File: config.mk
export PLATFORM = ihp-sg13g2
export DESIGN_NAME = mem_port_arbiter_flat
export DESIGN_NICKNAME = d
export VERILOG_FILES = /design/src/rtl/mem_port_arbiter_if.sv /design/src/rtl/mem_port_arbiter.sv /design/src/flat_wrapper.sv
export SDC_FILE = /design/constraint.sdc
export NUM_CORES = 1
export LEC_CHECK = 0
export BUFFER_PORTS_ARGS = -buffer_cell sg13g2_buf_1
export CAP_MARGIN = 30
export CORE_ASPECT_RATIO = 1.4
export CORE_MARGIN = 20
export CORE_UTILIZATION = 48
export DETAILED_ROUTE_END_ITERATION = 8
export PLACE_DENSITY_LB_ADDON = 0.12
export SLEW_MARGIN = 40
export SYNTH_ARGS = -nofsm -noshare
export SYNTH_HDL_FRONTEND = slang
export SYNTH_SLANG_ARGS = --single-unit
File: constraint.sdc
create_clock -name clk -period 1.35 [get_ports clk]
set_clock_uncertainty 0.05 [all_clocks]
set_input_delay 0.27 -clock clk [delete_from_list [all_inputs] [get_ports clk]]
set_output_delay 0.27 -clock clk [all_outputs]
set_load 0.02 [all_outputs]
File: src/rtl/mem_port_arbiter_if.sv
// mem_port_arbiter_if
// Bundles every non-clock, non-reset signal of mem_port_arbiter.
//   Fetch side : if_req, if_addr (in)    if_rdata, if_ready (out)
//   Data side  : mem_rd, mem_wr, mem_addr, mem_wdata (in)    mem_rdata, mem_ready (out)
//   SRAM pads  : sram_addr, sram_dq_out, sram_dq_oe, sram_we_n, sram_oe_n (out)    sram_dq_in (in)
//   Pipeline   : freeze (out), stalls every stage register
// The slave modport is the arbiter's view; master is the pipeline/board view.
interface mem_port_arbiter_if #(
   parameter int SRAM_AW = 18
);
   logic                if_req;
   logic [31:0]         if_addr;
   logic [31:0]         if_rdata;
   logic                if_ready;

   logic                mem_rd;
   logic                mem_wr;
   logic [31:0]         mem_addr;
   logic [31:0]         mem_wdata;
   logic [31:0]         mem_rdata;
   logic                mem_ready;

   logic [SRAM_AW-1:0]  sram_addr;
   logic [31:0]         sram_dq_out;
   logic                sram_dq_oe;
   logic [31:0]         sram_dq_in;
   logic                sram_we_n;
   logic                sram_oe_n;

   logic                freeze;

   modport slave (
      input  if_req, if_addr, mem_rd, mem_wr, mem_addr, mem_wdata, sram_dq_in,
      output if_rdata, if_ready, mem_rdata, mem_ready,
             sram_addr, sram_dq_out, sram_dq_oe, sram_we_n, sram_oe_n, freeze
   );

   modport master (
      output if_req, if_addr, mem_rd, mem_wr, mem_addr, mem_wdata, sram_dq_in,
      input  if_rdata, if_ready, mem_rdata, mem_ready,
             sram_addr, sram_dq_out, sram_dq_oe, sram_we_n, sram_oe_n, freeze
   );
endinterface

File: src/rtl/mem_port_arbiter.sv
// mem_port_arbiter
// Shares one single-port SRAM between the fetch stage and the memory stage.
// Every access is a WAIT_CYCLES-long ACCESS phase followed by one IDLE cycle.
// The memory stage wins when both ask, since it holds the older instruction.
// freeze holds the whole pipeline until every request of the current step
// has been served; the per-requester done flags stop a held request from
// being serviced twice in the same step.
// Ports:
//   clk : rising-edge clock
//   rst : asynchronous, active-low reset
//   bus : mem_port_arbiter_if.slave (fetch, data, SRAM pad and freeze signals)
module mem_port_arbiter #(
   parameter int SRAM_AW     = 18,
   parameter int WAIT_CYCLES = 4
) (
   input  logic                clk,
   input  logic                rst,
   mem_port_arbiter_if.slave   bus
);

   localparam int CW = (WAIT_CYCLES > 1) ? $clog2(WAIT_CYCLES) : 1;

   typedef enum logic {IDLE, ACCESS} state_t;

   state_t           state;
   state_t           state_next;
   logic [CW-1:0]    cnt;
   logic             mem_done_f;
   logic             if_done_f;
   logic             acc_mem;
   logic             acc_write;

   logic             mem_pend;
   logic             if_pend;
   logic             start;
   logic             finish;
   logic             grant_write;
   logic [SRAM_AW-1:0] grant_addr;
   logic             unused_addr_bits;

   // Only the word-address bits reach the pads; the rest are ignored.
   assign unused_addr_bits = ^bus.if_addr ^ ^bus.mem_addr;

   // A requester is pending until it has been served in this pipeline step.
   assign mem_pend = (bus.mem_rd | bus.mem_wr) & ~mem_done_f;
   assign if_pend  = bus.if_req & ~if_done_f;

   // Memory stage has priority; a simultaneous read and write counts as a write.
   assign grant_write = mem_pend & bus.mem_wr;
   assign grant_addr  = mem_pend ? bus.mem_addr[SRAM_AW+1:2] : bus.if_addr[SRAM_AW+1:2];

   // Combinational stall, gated by reset so the pipeline is released at once.
   assign bus.freeze = rst & ((state == ACCESS) | mem_pend | if_pend);

   // State register.
   always_ff @(posedge clk or negedge rst) begin
      if (!rst) begin
         state <= IDLE;
      end else begin
         state <= state_next;
      end
   end

   // Next-state logic: start a transaction from IDLE when anything is pending,
   // finish it when the wait counter has run out.
   always_comb begin
      state_next = state;
      start      = 1'b0;
      finish     = 1'b0;
      case (state)
         IDLE: begin
            if (mem_pend | if_pend) begin
               start      = 1'b1;
               state_next = ACCESS;
            end
         end
         ACCESS: begin
            if (cnt == '0) begin
               finish     = 1'b1;
               state_next = IDLE;
            end
         end
         default: state_next = IDLE;
      endcase
   end

   // Transaction datapath: pad controls are registered on entry to ACCESS and
   // restored on exit, read data and done flags are captured on exit, and
   // ready pulses for exactly the one IDLE cycle that follows.
   always_ff @(posedge clk or negedge rst) begin
      if (!rst) begin
         cnt           <= '0;
         mem_done_f    <= 1'b0;
         if_done_f     <= 1'b0;
         acc_mem       <= 1'b0;
         acc_write     <= 1'b0;
         bus.sram_addr   <= '0;
         bus.sram_dq_out <= '0;
         bus.sram_dq_oe  <= 1'b0;
         bus.sram_we_n   <= 1'b1;
         bus.sram_oe_n   <= 1'b1;
         bus.if_rdata    <= '0;
         bus.mem_rdata   <= '0;
         bus.if_ready    <= 1'b0;
         bus.mem_ready   <= 1'b0;
      end else begin
         bus.if_ready  <= 1'b0;
         bus.mem_ready <= 1'b0;

         if (start) begin
            cnt             <= CW'(WAIT_CYCLES - 1);
            acc_mem         <= mem_pend;
            acc_write       <= grant_write;
            bus.sram_addr   <= grant_addr;
            bus.sram_dq_out <= bus.mem_wdata;
            bus.sram_dq_oe  <= grant_write;
            bus.sram_we_n   <= ~grant_write;
            bus.sram_oe_n   <= grant_write;
         end else if (finish) begin
            bus.sram_dq_oe <= 1'b0;
            bus.sram_we_n  <= 1'b1;
            bus.sram_oe_n  <= 1'b1;
            if (acc_mem) begin
               mem_done_f    <= 1'b1;
               bus.mem_ready <= 1'b1;
               if (!acc_write) begin
                  bus.mem_rdata <= bus.sram_dq_in;
               end
            end else begin
               if_done_f    <= 1'b1;
               bus.if_ready <= 1'b1;
               bus.if_rdata <= bus.sram_dq_in;
            end
         end else if (state == ACCESS) begin
            cnt <= cnt - 1'b1;
         end

         // The pipeline advances on this edge, so a new step begins with
         // neither requester marked as served.
         if ((state == IDLE) && !bus.freeze) begin
            mem_done_f <= 1'b0;
            if_done_f  <= 1'b0;
         end
      end
   end

endmodule

File: src/flat_wrapper.sv
// flat-port wrapper written by rule: the top's interface ports become plain ports
module mem_port_arbiter_flat 
#(
   parameter int SRAM_AW     = 18,
   parameter int WAIT_CYCLES = 4
)
  (clk, rst, bus_if_req, bus_if_addr, bus_mem_rd, bus_mem_wr, bus_mem_addr, bus_mem_wdata, bus_sram_dq_in, bus_if_rdata, bus_if_ready, bus_mem_rdata, bus_mem_ready, bus_sram_addr, bus_sram_dq_out, bus_sram_dq_oe, bus_sram_we_n, bus_sram_oe_n, bus_freeze);
  mem_port_arbiter_if #(.SRAM_AW(SRAM_AW)) bus_i ();
  input  logic clk;
  input  logic rst;
  input wire logic [$bits(bus_i.if_req)-1:0] bus_if_req;
  input wire logic [$bits(bus_i.if_addr)-1:0] bus_if_addr;
  input wire logic [$bits(bus_i.mem_rd)-1:0] bus_mem_rd;
  input wire logic [$bits(bus_i.mem_wr)-1:0] bus_mem_wr;
  input wire logic [$bits(bus_i.mem_addr)-1:0] bus_mem_addr;
  input wire logic [$bits(bus_i.mem_wdata)-1:0] bus_mem_wdata;
  input wire logic [$bits(bus_i.sram_dq_in)-1:0] bus_sram_dq_in;
  output wire logic [$bits(bus_i.if_rdata)-1:0] bus_if_rdata;
  output wire logic [$bits(bus_i.if_ready)-1:0] bus_if_ready;
  output wire logic [$bits(bus_i.mem_rdata)-1:0] bus_mem_rdata;
  output wire logic [$bits(bus_i.mem_ready)-1:0] bus_mem_ready;
  output wire logic [$bits(bus_i.sram_addr)-1:0] bus_sram_addr;
  output wire logic [$bits(bus_i.sram_dq_out)-1:0] bus_sram_dq_out;
  output wire logic [$bits(bus_i.sram_dq_oe)-1:0] bus_sram_dq_oe;
  output wire logic [$bits(bus_i.sram_we_n)-1:0] bus_sram_we_n;
  output wire logic [$bits(bus_i.sram_oe_n)-1:0] bus_sram_oe_n;
  output wire logic [$bits(bus_i.freeze)-1:0] bus_freeze;
  assign bus_i.if_req = bus_if_req;
  assign bus_i.if_addr = bus_if_addr;
  assign bus_i.mem_rd = bus_mem_rd;
  assign bus_i.mem_wr = bus_mem_wr;
  assign bus_i.mem_addr = bus_mem_addr;
  assign bus_i.mem_wdata = bus_mem_wdata;
  assign bus_i.sram_dq_in = bus_sram_dq_in;
  assign bus_if_rdata = bus_i.if_rdata;
  assign bus_if_ready = bus_i.if_ready;
  assign bus_mem_rdata = bus_i.mem_rdata;
  assign bus_mem_ready = bus_i.mem_ready;
  assign bus_sram_addr = bus_i.sram_addr;
  assign bus_sram_dq_out = bus_i.sram_dq_out;
  assign bus_sram_dq_oe = bus_i.sram_dq_oe;
  assign bus_sram_we_n = bus_i.sram_we_n;
  assign bus_sram_oe_n = bus_i.sram_oe_n;
  assign bus_freeze = bus_i.freeze;
  mem_port_arbiter #(.SRAM_AW(SRAM_AW), .WAIT_CYCLES(WAIT_CYCLES)) u_core (.clk(clk), .rst(rst), .bus(bus_i));
endmodule
File: ihp-sg13g2_excerpts/config.mk
# From ihp-sg13g2/config.mk (excerpt)
# The design's config.mk overrides what is set with ?=.
export DONT_USE_CELLS += \
sg13g2_lgcp_1 \
sg13g2_sighold \
sg13g2_slgcp_1 \
sg13g2_dfrbp_2
export CORE_MARGIN ?= 17.5
export PLACE_DENSITY ?= 0.65
export MIN_ROUTING_LAYER    ?= Metal2
export MAX_ROUTING_LAYER    ?= Metal5
File: ihp-sg13g2_excerpts/tech.lef
# From ihp-sg13g2/lef/sg13g2_tech.lef (excerpt)
LAYER Metal1
  TYPE ROUTING ;
  DIRECTION HORIZONTAL ;
  PITCH 0.42 ;
  WIDTH 0.16 ;
END Metal1
LAYER Metal2
  TYPE ROUTING ;
  DIRECTION VERTICAL ;
  PITCH 0.48 ;
  WIDTH 0.20 ;
END Metal2
LAYER Metal3
  TYPE ROUTING ;
  DIRECTION HORIZONTAL ;
  PITCH 0.42 ;
  WIDTH 0.20 ;
END Metal3
LAYER Metal4
  TYPE ROUTING ;
  DIRECTION VERTICAL ;
  PITCH 0.48 ;
  WIDTH 0.20 ;
END Metal4
LAYER Metal5
  TYPE ROUTING ;
  DIRECTION HORIZONTAL ;
  PITCH 0.42 ;
  WIDTH 0.20 ;
END Metal5
# From ihp-sg13g2/lef/sg13g2_stdcell.lef (excerpt)
SITE CoreSite
  CLASS CORE ;
  SIZE 0.48 BY 3.78 ;
END CoreSite
File: ihp-sg13g2_excerpts/setRC.tcl
# From ihp-sg13g2/setRC.tcl (excerpt)
# kohm/um and pF/um, for estimates until the routed wires are extracted.
set_layer_rc -layer Metal2 -resistance 2.53519E-03 -capacitance 1.69121E-04
set_layer_rc -layer Metal3 -resistance 1.54329E-03 -capacitance 1.82832E-04
set_layer_rc -layer Metal4 -resistance 6.31424E-04 -capacitance 1.66454E-04
set_layer_rc -layer Metal5 -resistance 6.84051E-04 -capacitance 8.57431E-05
set_wire_rc -signal -resistance 2.07259E-03 -capacitance 1.73072E-04
set_wire_rc -clock -resistance 2.48603E-03 -capacitance 1.44812E-04
File: ihp-sg13g2_excerpts/cells.lib
/* An excerpt, not the whole library; the values are those that the flow read. Cells: for some kinds
   of gate, the type with the most total area after synthesis of the first run. Some cells of the
   worst setup path after synthesis of the first run are included. Some of that path's arcs have
   their delay table, with only the index points near the path's slews and loads. Where several
   tables fit an arc's edges, the slowest sets its delay; tables that set no delay on this path are
   left out. Everything else is left out. */
/* ihp-sg13g2/lib/sg13g2_stdcell_typ_1p20V_25C.lib */
library (sg13g2_stdcell_typ_1p20V_25C) {
  delay_model : table_lookup;
  capacitive_load_unit (1,pf);
  leakage_power_unit : "1pW";
  time_unit : "1ns";
  voltage_unit : "1V";
  input_threshold_pct_fall : 50;
  input_threshold_pct_rise : 50;
  nom_temperature : 25;
  nom_voltage : 1.2;
  output_threshold_pct_fall : 50;
  output_threshold_pct_rise : 50;
  slew_lower_threshold_pct_fall : 20;
  slew_lower_threshold_pct_rise : 20;
  slew_upper_threshold_pct_fall : 80;
  slew_upper_threshold_pct_rise : 80;
  operating_conditions (sg13g2_stdcell_typ_1p20V_25C) {
    process : 1;
    temperature : 25;
    voltage : 1.2;
  }
  lu_table_template (TIMING_DELAY_7x7ds1) {
    variable_1 : input_net_transition;
    variable_2 : total_output_net_capacitance;
  }
  cell (sg13g2_a221oi_1) {
    area : 14.5152;
    cell_leakage_power : 157.856;
    pin (Y) {
      direction : "output";
      function : "!((A1*A2)+(B1*B2)+C1)";
      max_capacitance : 0.3;
      timing () {
        related_pin : "B2";
        timing_sense : negative_unate;
        timing_type : combinational;
        when : "(A1 * !A2 * B1 * !C1)";
        cell_rise (TIMING_DELAY_7x7ds1) {
          index_1 ("0.0186, 0.0966");
          index_2 ("0.001, 0.0234");
          values ( \
            "0.107336, 0.3069", \
            "0.136267, 0.33759" \
          );
        }
      }
    }
    pin (A1) {
      direction : "input";
      capacitance : 0.00296655;
    }
    pin (A2) {
      direction : "input";
      capacitance : 0.00300247;
    }
    pin (B1) {
      direction : "input";
      capacitance : 0.00292453;
    }
    pin (B2) {
      direction : "input";
      capacitance : 0.00302059;
    }
    pin (C1) {
      direction : "input";
      capacitance : 0.0028559;
    }
  }
  cell (sg13g2_buf_8) {
    area : 23.5872;
    cell_leakage_power : 692.69;
    pin (X) {
      direction : "output";
      function : "A";
      max_capacitance : 2.4;
    }
    pin (A) {
      direction : "input";
      capacitance : 0.00856578;
    }
  }
  cell (sg13g2_dfrbpq_1) {
    area : 48.9888;
    cell_leakage_power : 510.516;
    pin (Q) {
      direction : "output";
      function : "IQ";
      max_capacitance : 0.3;
    }
    pin (CLK) {
      direction : "input";
      capacitance : 0.00276968;
    }
    pin (D) {
      direction : "input";
      capacitance : 0.00141962;
    }
    pin (RESET_B) {
      direction : "input";
      capacitance : 0.00508666;
    }
    ff (IQ,IQN) {
      clear : "RESET_B'";
      clocked_on : "CLK";
      next_state : "D";
    }
  }
  cell (sg13g2_mux2_1) {
    area : 18.144;
    cell_leakage_power : 246.339;
    pin (X) {
      direction : "output";
      function : "(!S*A0)+(S*A1)";
      max_capacitance : 0.3;
    }
    pin (A0) {
      direction : "input";
      capacitance : 0.00278055;
    }
    pin (A1) {
      direction : "input";
      capacitance : 0.00288461;
    }
    pin (S) {
      direction : "input";
      capacitance : 0.00505031;
    }
  }
  cell (sg13g2_nor2b_1) {
    area : 9.072;
    pin (Y) {
      direction : "output";
      function : "!(A+!B_N)";
      max_capacitance : 0.3;
      timing () {
        related_pin : "A";
        timing_sense : negative_unate;
        timing_type : combinational;
        cell_fall (TIMING_DELAY_7x7ds1) {
          index_1 ("0.174, 0.3294");
          index_2 ("0.001, 0.0234");
          values ( \
            "0.0544813, 0.15415", \
            "0.0687593, 0.205549" \
          );
        }
      }
    }
    pin (A) {
      direction : "input";
      capacitance : 0.00292348;
    }
    pin (B_N) {
      direction : "input";
      capacitance : 0.00226593;
    }
  }
  cell (sg13g2_nor3_1) {
    area : 9.072;
    cell_leakage_power : 95.0841;
    pin (Y) {
      direction : "output";
      function : "!(A+B+C)";
      max_capacitance : 0.3;
    }
    pin (A) {
      direction : "input";
      capacitance : 0.00301098;
    }
    pin (B) {
      direction : "input";
      capacitance : 0.00302226;
    }
    pin (C) {
      direction : "input";
      capacitance : 0.00289876;
    }
  }
  cell (sg13g2_or2_1) {
    area : 9.072;
    pin (X) {
      direction : "output";
      function : "(A+B)";
      max_capacitance : 0.3;
      timing () {
        related_pin : "A";
        timing_sense : positive_unate;
        timing_type : combinational;
        cell_fall (TIMING_DELAY_7x7ds1) {
          index_1 ("0.0186, 0.0966");
          index_2 ("0.001, 0.0234, 0.039");
          values ( \
            "0.0927283, 0.157376, 0.193404", \
            "0.122088, 0.187558, 0.223618" \
          );
        }
      }
    }
    pin (A) {
      direction : "input";
      capacitance : 0.00246875;
    }
    pin (B) {
      direction : "input";
      capacitance : 0.00229712;
    }
  }
}
# == After elaboration in Yosys (flattened, before gate mapping) ==
# Index checks and enable logic that the tools add are counted.
# classes
n_addsub,1
mul,0
div,0
magnitude_cmp,0
n_eq_ne,3
shifts,0
muxes,29
n_bitwise,15
reduce_logical,12
# op_table
cell,n
$mux 1,24
$mux 18,1
$reduce_and 3->1,3
$reduce_bool 2->1,4
$not 1->1,7
$mux 2,3
$and 1x1->1,4
$ne 2x2->1 const B,2
$or 1x1->1,4
$reduce_and 4->1,1
$logic_not 2->1,1
$ne 2x1->1 const B,1
$pmux 1 s2,1
$reduce_and 2->1,1
$sub 2x1->2 const B,1
$logic_and 1x1->1,1
$logic_not 1->1,1
# totals
regBits,126
latchBits,0
mem_bits_rw,0
romBits,0
input_bits,133
out_inout_bits,120
elab_cells,75
n_memories,0

# == Depth between registers and ports, before layout ==
# Gate-level depths: netlist of the first run.
# logic_depth
word_depth,9
ltp_mapped,5
ltp_nobuf,3

# == Worst setup path after synthesis of the first run ==
# No wires, ideal clock.
# synth_path
path_kind,in2out
from,in bus_mem_wr
to,out bus_freeze
arrival_time_ns,0.729
t_required_ns,1.030
path_slack_ns,0.301
stages,3
path_buffers,0
cell_sequence,or2_1 a221oi_1 nor2b_1
# synth_via
elab_chain_len,5
# synth_lines
item,line,text
start: declaration,flat_wrapper.sv:14,input wire logic [$bits(bus_i.mem_wr)-1:0] bus_mem_wr;
$or 1x1->1,mem_port_arbiter.sv:45,assign mem_pend = (bus.mem_rd | bus.mem_wr) & ~mem_done_f;
$and 1x1->1,mem_port_arbiter.sv:45,
$or 1x1->1 (2 in series),mem_port_arbiter.sv:53,assign bus.freeze = rst & ((state == ACCESS) | mem_pend | if_pend);
$and 1x1->1,mem_port_arbiter.sv:53,
end: declaration,flat_wrapper.sv:27,output wire logic [$bits(bus_i.freeze)-1:0] bus_freeze;
# Every way passes these cells.

# == Worst setup path in the final report of the first run ==
# layout_path
from,reg u_core.if_done_f
to,out bus_freeze
# layout_via
elab_chain_len,4
# layout_lines
item,line,text
start: declaration,mem_port_arbiter.sv:29,logic if_done_f;
start signal: assignment,mem_port_arbiter.sv:94,if_done_f <= 1'b0;
start signal: assignment,mem_port_arbiter.sv:130,if_done_f <= 1'b1;
start signal: assignment,mem_port_arbiter.sv:142,if_done_f <= 1'b0;
$not 1->1,mem_port_arbiter.sv:46,assign if_pend = bus.if_req & ~if_done_f;
$and 1x1->1,mem_port_arbiter.sv:46,
$or 1x1->1,mem_port_arbiter.sv:53,
$and 1x1->1,mem_port_arbiter.sv:53,
# Every way passes these cells.

# == Cells and area after synthesis of the first run, for the excerpt's cell types ==
# synth_cells_by_type
lib_cell,n,area_um2
dfrbpq_1,126,6172.6
mux2_1,97,1760.0
nor3_1,37,335.7
a221oi_1,20,290.3
buf_8,12,283.0
nor2b_1,2,18.1
or2_1,2,18.1
other types (16),67,531.5
total,363,9409.4

# == Cell delays on the worst setup path before layout of the first run ==
# No wires, ideal clock.
# synth_launch
path_kind,in2out
input_arrival_ns,0.2700
# synth_arcs
lib_cell,arc,edge_in_out,in_slew_ns,load_cap_pF,cell_delay_ns,t_out_ns
or2_1,A -> X,fall -> fall,0.0000,0.0144,0.1242,0.3942
a221oi_1,B2 -> Y,fall -> rise,0.0605,0.0089,0.1937,0.5880
nor2b_1,A -> Y,rise -> fall,0.1806,0.0200,0.1410,0.7290
# synth_capture
arrival_time_ns,0.7290
t_required_ns,1.0300
path_slack_ns,0.3010

==> impl_metrics.tcl, run 1 <==
set metrics [dict create \
    hold_buffers 0 \
    power_frac_comb_pct 27.1 \
    drv_fanout 1 \
    final_max_slew_viol_count 0 \
    dieArea_mm2 0.0326 \
    die_h_um 206 \
    die-width_um 158 \
    worst_setup_path_end_kind "output port" \
    worst-path-buf-inv 2 \
    max_freq_mhz 781 \
    fin_crit_sh_pct 94.8 \
    clk_latency_ns 0.36 \
    start_util_pct 49.0 \
    ys_seq_area_share_pct 65.6 \
    synthesis.area_mm2 0.00941 \
    p_int_mw 13.3 \
    outcome "complete, but fails checks" \
    dpl_cell_area_mm2 0.0113 \
    cp.arrival_ns 0.96 \
    failed_checks "fanout limit" \
    firstDrtPassIters 4 \
    period_needed_ns 1.28 \
    cts_num_sinks 126 \
    design_area_mm2 0.0128 \
    antenna_cells 0 \
    final-seq-area_mm2 0.00618 \
    synthToLayoutAreaGrowth_pct 36.5 \
    drive_gt1_share_pct 11.8 \
    syn_nets 496 \
    p_sw_mw 4.59 \
    routedWlPerCell_um 30.9 \
    tritoncts "built" \
    overflow 0 \
    vdd_drop_max_uv 16900 \
    htree_levels 5 \
    slew-limit-headroom_pct 90.6 \
    io_pins 253 \
    place_congestion 0.605 \
    ant_nets 0 \
    slowest_stage "dfrbpq_2" \
    grt_max_degree 17 \
    first_global_vias 4442 \
    worstMarginPinSlew_ns 0.236 \
    num_rows 43 \
    first_iter_violations 128 \
    leakagePower_nw 507 \
    syn_inst 363 \
    cp_cell_sequence "inv_1 -> a221oi_1 -> nor2b_1 -> buf_2" \
    routed_wl_um 21100 \
    root_buffer "buf_8" \
    multi_input_area_mm2 0.00270 \
    critPathTopFamily "flip-flops" \
    min_path_type "input port to flip-flop" \
    fin_nets 817 \
    crit_fanout 3 \
    synthFlopType "dfrbpq_1" \
    pwr-share-clk_pct 27.1 \
    clockBufferDepth 3 \
    drc 0 \
    antenna_found_initial 0 \
    p_sw_share_pct 25.6 \
    grt_pass1_wl_um 31900 \
    power_per_cell_area_mw_per_mm2 1400 \
    avgSynthCellArea_um2 25.9 \
    core_area_mm2 0.0192 \
    fin_ws_ns 0.0697 \
    taps 0 \
    required_ns 1.03 \
    mostFrequentLayoutCells "268 x buf_1, 123 x dfrbpq_1, 97 x mux2_1, 39 x buf_8, 37 x nor3_1" \
    numCtsBuffers 49 \
    clk_pin_slew_ns 0.02 \
    max_stage_delay_ns 0.19 \
    portBuffers 224 \
    finalHoldViolCount 0 \
    tns_ns 0 \
    report.final.setup_viol 0 \
    dp_hpwl_um 16800 \
    grt_usage_pct 8.83 \
    cp-start-kind "flip-flop" \
    fill_cells 868 \
    rsz0062_at_grt "no" \
    mostFrequentLayoutCell "buf_1" \
    vias 3903 \
    path_class "flip-flop to output port" \
    max_cap_violations 0 \
    p_seq_share_pct 45.7 \
    synthDistinctLibCells 23 \
    synth_seq_cells 126 \
    yosys_warnings 1 \
    pre_cts_slack_ns 0.0327 \
    viasPerCell 5.71 \
]
-- sequential cells by signal, indices dropped and copies added, names as in the netlist --
| name | flops |
|---|---|
| u_core.bus.if_rdata | 32 |
| u_core.bus.mem_rdata | 32 |
| u_core.bus.sram_dq_out | 32 |
| u_core.bus.sram_addr | 18 |
| u_core.cnt | 2 |
| u_core.acc_mem | 1 |
| u_core.acc_write | 1 |
| u_core.bus.if_ready | 1 |
| u_core.bus.mem_ready | 1 |
| u_core.bus.sram_dq_oe | 1 |
| u_core.bus.sram_oe_n | 1 |
| u_core.bus.sram_we_n | 1 |
| u_core.if_done_f | 1 |
| u_core.mem_done_f | 1 |
| u_core.state | 1 |
-- path summary, 6_finish.rpt --
path                                                    from                                     end  slack [ns]  cells past startpoint
min in group asynchronous                                rst     u_core.bus.sram_addr[4]$_DFFE_PN0P_        0.28                      2
max in group asynchronous                                rst     u_core.bus.if_rdata[28]$_DFFE_PN0P_        0.44                      5
worst max-delay path            u_core.if_done_f$_DFFE_PN0P_                              bus_freeze        0.07                      4
worst max register to register     u_core.cnt[0]$_DFFE_PN0P_    u_core.bus.mem_rdata[21]$_DFFE_PN0P_        0.10                      4
worst min register to register    u_core.acc_mem$_DFFE_PN0P_              u_core.acc_mem$_DFFE_PN0P_        0.25                      2
worst min-delay path                       bus_mem_wdata[10]  u_core.bus.sram_dq_out[10]$_DFFE_PN0P_        0.05                      2
-- synth_stat cells (2+ instances only) --
cell | number | area (µm²)
buf_4 | 2 | 29.0
buf_1 | 5 | 36.3
nor2_1 | 3 | 21.8
and3_1 | 2 | 25.4
mux2_1 | 97 | 1760
and2_1 | 2 | 18.1
nor2b_1 | 2 | 18.1
a221oi_1 | 20 | 290
o21ai_1 | 2 | 18.1
nor3_1 | 37 | 336
a22oi_1 | 2 | 21.7
buf_2 | 4 | 36.3
buf_8 | 12 | 283
nor2_2 | 2 | 21.8
inv_1 | 28 | 152
a21o_1 | 3 | 38.1
dfrbpq_1 | 126 | 6170
or2_1 | 2 | 18.1
a21oi_1 | 8 | 72.6
-- kinds of logic (layout without fill, tap and decap cells) --
| logic type | Yosys count | in the layout | synth area share [%] |
|---|---|---|---|
| flip-flops | 126 | 126 | 65.6 |
| multiplexers | 97 | 97 | 18.7 |
| buffers and inverters | 51 | 372 | 5.71 |
| AO/OA/AOI/OAI | 35 | 35 | 4.68 |
| AND/OR/NAND/NOR | 54 | 54 | 5.30 |
-- layer usage --
metal / share of wire [%] / wire length (µm) / vias to the layer above / global-route usage [%]
Metal1: - / - / 2052 / -
Metal2: 53 / 11200 / 1793 / 21.8
Metal3: 46 / 9660 / 58 / 14.1
Metal4: 1.2 / 243 / 0 / 0.0689
Metal5: 0 / 0 / - / 0
-- timing repair --
item / CTS / global route
gates resized for setup: 3 / 5
endpoints found under the setup margin: 1 / 1
setup buffers: 1 / 3
pin swaps: 0 / 1
hold endpoints to repair: 0 / 0
-- power groups by stage --
stage	Clock, mW	Combinational, mW	Sequential (mW)
2_1_floorplan	0	2.41	9.09
3_3_place_gp	0	4.82	8.18
3_5_place_dp	0	4.88	8.23
4_1_cts	4.91	4.92	8.21
5_1_grt	5.09	5.30	8.35
6_report	4.86	4.86	8.20
-- metrics by stage --
step | std cells | total power, mW | utilization, % | hold WS (ns)
finish | 684 | 17.9 | 66.9 | 0.0478
global route | 684 | 18.7 | 66.9 | 0.0234
CTS | 681 | 18.0 | 66.7 | 0.0285
detailed placement | 630 | 13.1 | 58.8 | 0.242
global placement | 629 | 13.0 | 58.8 | 0.237
floorplan | 363 | 11.5 | - | 0.227
-- cell type report --
cell class	instances	share of cell area, %
sequential	126	48.1
multi-input combinational	186	21.0
timing repair buffer	293	17.8
clock buffer	49	11.7
inverter	28	1.23
clock inverter	2	0.0848
(Power assumes the default switching activity.)
==> run 2: changes to the inputs <==
BUFFER_PORTS_ARGS = -buffer_cell sg13g2_buf_2   (was -buffer_cell sg13g2_buf_1)
CORE_ASPECT_RATIO = 0.7   (was 1.4)
==> run 2 against run 1 <==
The run still ends with fanout limit unresolved. Die area barely moved. Cell count down 1.2%. Routed wire length increased by 4.3%. Sequential cell count did not move. Non-clock buffer count fell by 8. Sequential share of layout area shrank 1.2 points. Clock-buffer cell count unchanged. Largest power group unchanged.
==> impl_metrics.tcl, run 2 (synthesized netlist as in run 1, its figures left out) <==
set metrics [dict create \
    outcome "complete, but fails checks" \
    failed_checks "fanout limit" \
    place_inst 624 \
    cp.arrival_ns 0.96 \
    cp-start-kind "flip-flop" \
    numCtsBuffers 49 \
    tritoncts "built" \
    vdd_drop_max_uv 14300 \
    start_util_pct 49.7 \
    rsz0062_at_grt "no" \
    leakagePower_nw 486 \
    use_metal2_pct 21.9 \
    grt_pass1_wl_um 32300 \
    required_ns 1.03 \
    viasPerCell 5.80 \
    mostFrequentLayoutCell "buf_2" \
    finalNonFillerCells 676 \
    dieArea_mm2 0.0326 \
    gr-usage-metal4_pct 0.0981 \
    reg2regPathDepth 5 \
    power_per_cell_area_mw_per_mm2 1400 \
    synthToLayoutAreaGrowth_pct 40.0 \
    antenna_cells 0 \
    design_area_mm2 0.0132 \
    firstDrtPassIters 4 \
    num_rows 30 \
    worst_setup_path_end_kind "output port" \
    gr-usage-metal3_pct 15.0 \
    htree_levels 5 \
    fin_nets 809 \
    ant_nets 0 \
    drc 0 \
    finalHoldViolCount 0 \
    die_h_um 157 \
    vias 3919 \
    drive_gt1_share_pct 44.7 \
    drv_fanout 1 \
    path_class "flip-flop to output port" \
    die-width_um 207 \
    wl_metal3_um 10400 \
    core_area_mm2 0.0189 \
    max_cap_violations 0 \
    first_iter_violations 175 \
    mostFrequentLayoutCells "236 x buf_2, 123 x dfrbpq_1, 97 x mux2_1, 41 x buf_1, 40 x buf_8" \
    routedWlPerCell_um 32.6 \
    cts_num_sinks 126 \
    reg.largest.list "u_core.bus.if_rdata x32, u_core.bus.mem_rdata x32, u_core.bus.sram_dq_out x32" \
    max_freq_mhz 783 \
    overflow 0 \
    dpl_cell_area_mm2 0.0116 \
    root_buffer "buf_8" \
    tns_ns 0 \
    slew-limit-headroom_pct 89.7 \
    report.final.setup_viol 0 \
    first_global_vias 4330 \
    clk_pin_slew_ns 0.02 \
    clockBufferDepth 3 \
    holdWs_ns 0.0506 \
    min_path_type "input port to flip-flop" \
    route.metal4.wl_um 278 \
    p_total_mw 18.4 \
    routed_wl_um 22000 \
    clk_latency_ns 0.36 \
    final_max_slew_viol_count 0 \
    grt_usage_pct 9.05 \
    io_pins 253 \
    holdPathStages 2 \
    crit_fanout 5 \
    taps 0 \
    grt.busiest_layer "Metal2" \
    antenna_found_initial 0 \
    place_congestion 0.574 \
    grt_max_degree 17 \
    portBuffers 224 \
    wl_metal2_um 11400 \
    fin_crit_sh_pct 94.6 \
    period_needed_ns 1.28 \
    dp_hpwl_um 17500 \
    worstMarginPinSlew_ns 0.257 \
]
-- run 2: changes by cell type in the layout (fill, tap and decap cells not counted) --
cell	before	now
buf_1	268	41
buf_2	13	236
buf_4	6	1
and3_1	2	1
and3_2	0	1
buf_8	39	40
inv_1	29	28
inv_2	0	1
-- run 2: metal layers --
layer | vias to the layer above | part of all wire [%]
Metal1 | 2028 | -
Metal2 | 1851 | 52
Metal3 | 40 | 47
Metal4 | 0 | 1.3
Metal5 | - | 0
-- run 2: final cells by class --
type | count | area (µm²)
clock buffer | 49 | 1500
clock inverter | 2 | 10.9
fill | 819 | 5770
inverter | 28 | 160
multi-input combinational | 186 | 2700
sequential | 126 | 6180
timing repair buffer | 285 | 2620
-- run 2: repair_timing --
item,4_1_cts,5_1_grt
gates cloned,0,0
endpoints found under the setup margin,1,29
resized for setup,3,5
setup buffers,2,0
pin swaps,0,1
hold buffers,0,0
-- run 2: critical path: stages (launching register included) --
cell and delay, ns:
dfrbpq_2 0.21, inv_4 0.04, a221oi_1 0.16, nor2b_1 0.08
buf_2 0.11
-- run 2: power by group --
part           total [mW]  switching (mW)  internal [mW]
Clock                4.87            1.37           3.51
Combinational        5.30            2.69           2.61
Sequential           8.22           0.609           7.61
Total                18.4            4.66           13.7
-- run 2: path summary, 6_finish.rpt --
| kind | start | endpoint | slack [ns] |
|---|---|---|---|
| worst min-delay path | bus_mem_wdata[29] | u_core.bus.sram_dq_out[29]$_DFFE_PN0P_ | 0.05 |
| worst min register to register | u_core.bus.sram_addr[8]$_DFFE_PN0P_ | u_core.bus.sram_addr[8]$_DFFE_PN0P_ | 0.25 |
| min in group asynchronous | rst | u_core.bus.mem_rdata[30]$_DFFE_PN0P_ | 0.12 |
| worst max-delay path | u_core.mem_done_f$_DFFE_PN0P_ | bus_freeze | 0.07 |
| worst max register to register | u_core.state$_DFF_PN0_ | u_core.bus.mem_rdata[13]$_DFFE_PN0P_ | 0.13 |
| max in group asynchronous | rst | u_core.bus.sram_dq_out[24]$_DFFE_PN0P_ | 0.62 |
-- run 2: per-stage QoR --
stage | setup WS, ns | utilization [%]
2_1_floorplan | 0.301 | -
3_5_place_dp | 0.00618 | 61.4
5_1_grt | 0.00277 | 69.5
4_1_cts | 0.00214 | 69.5
3_3_place_gp | 0.0405 | 61.4
6_report | 0.0732 | 69.5
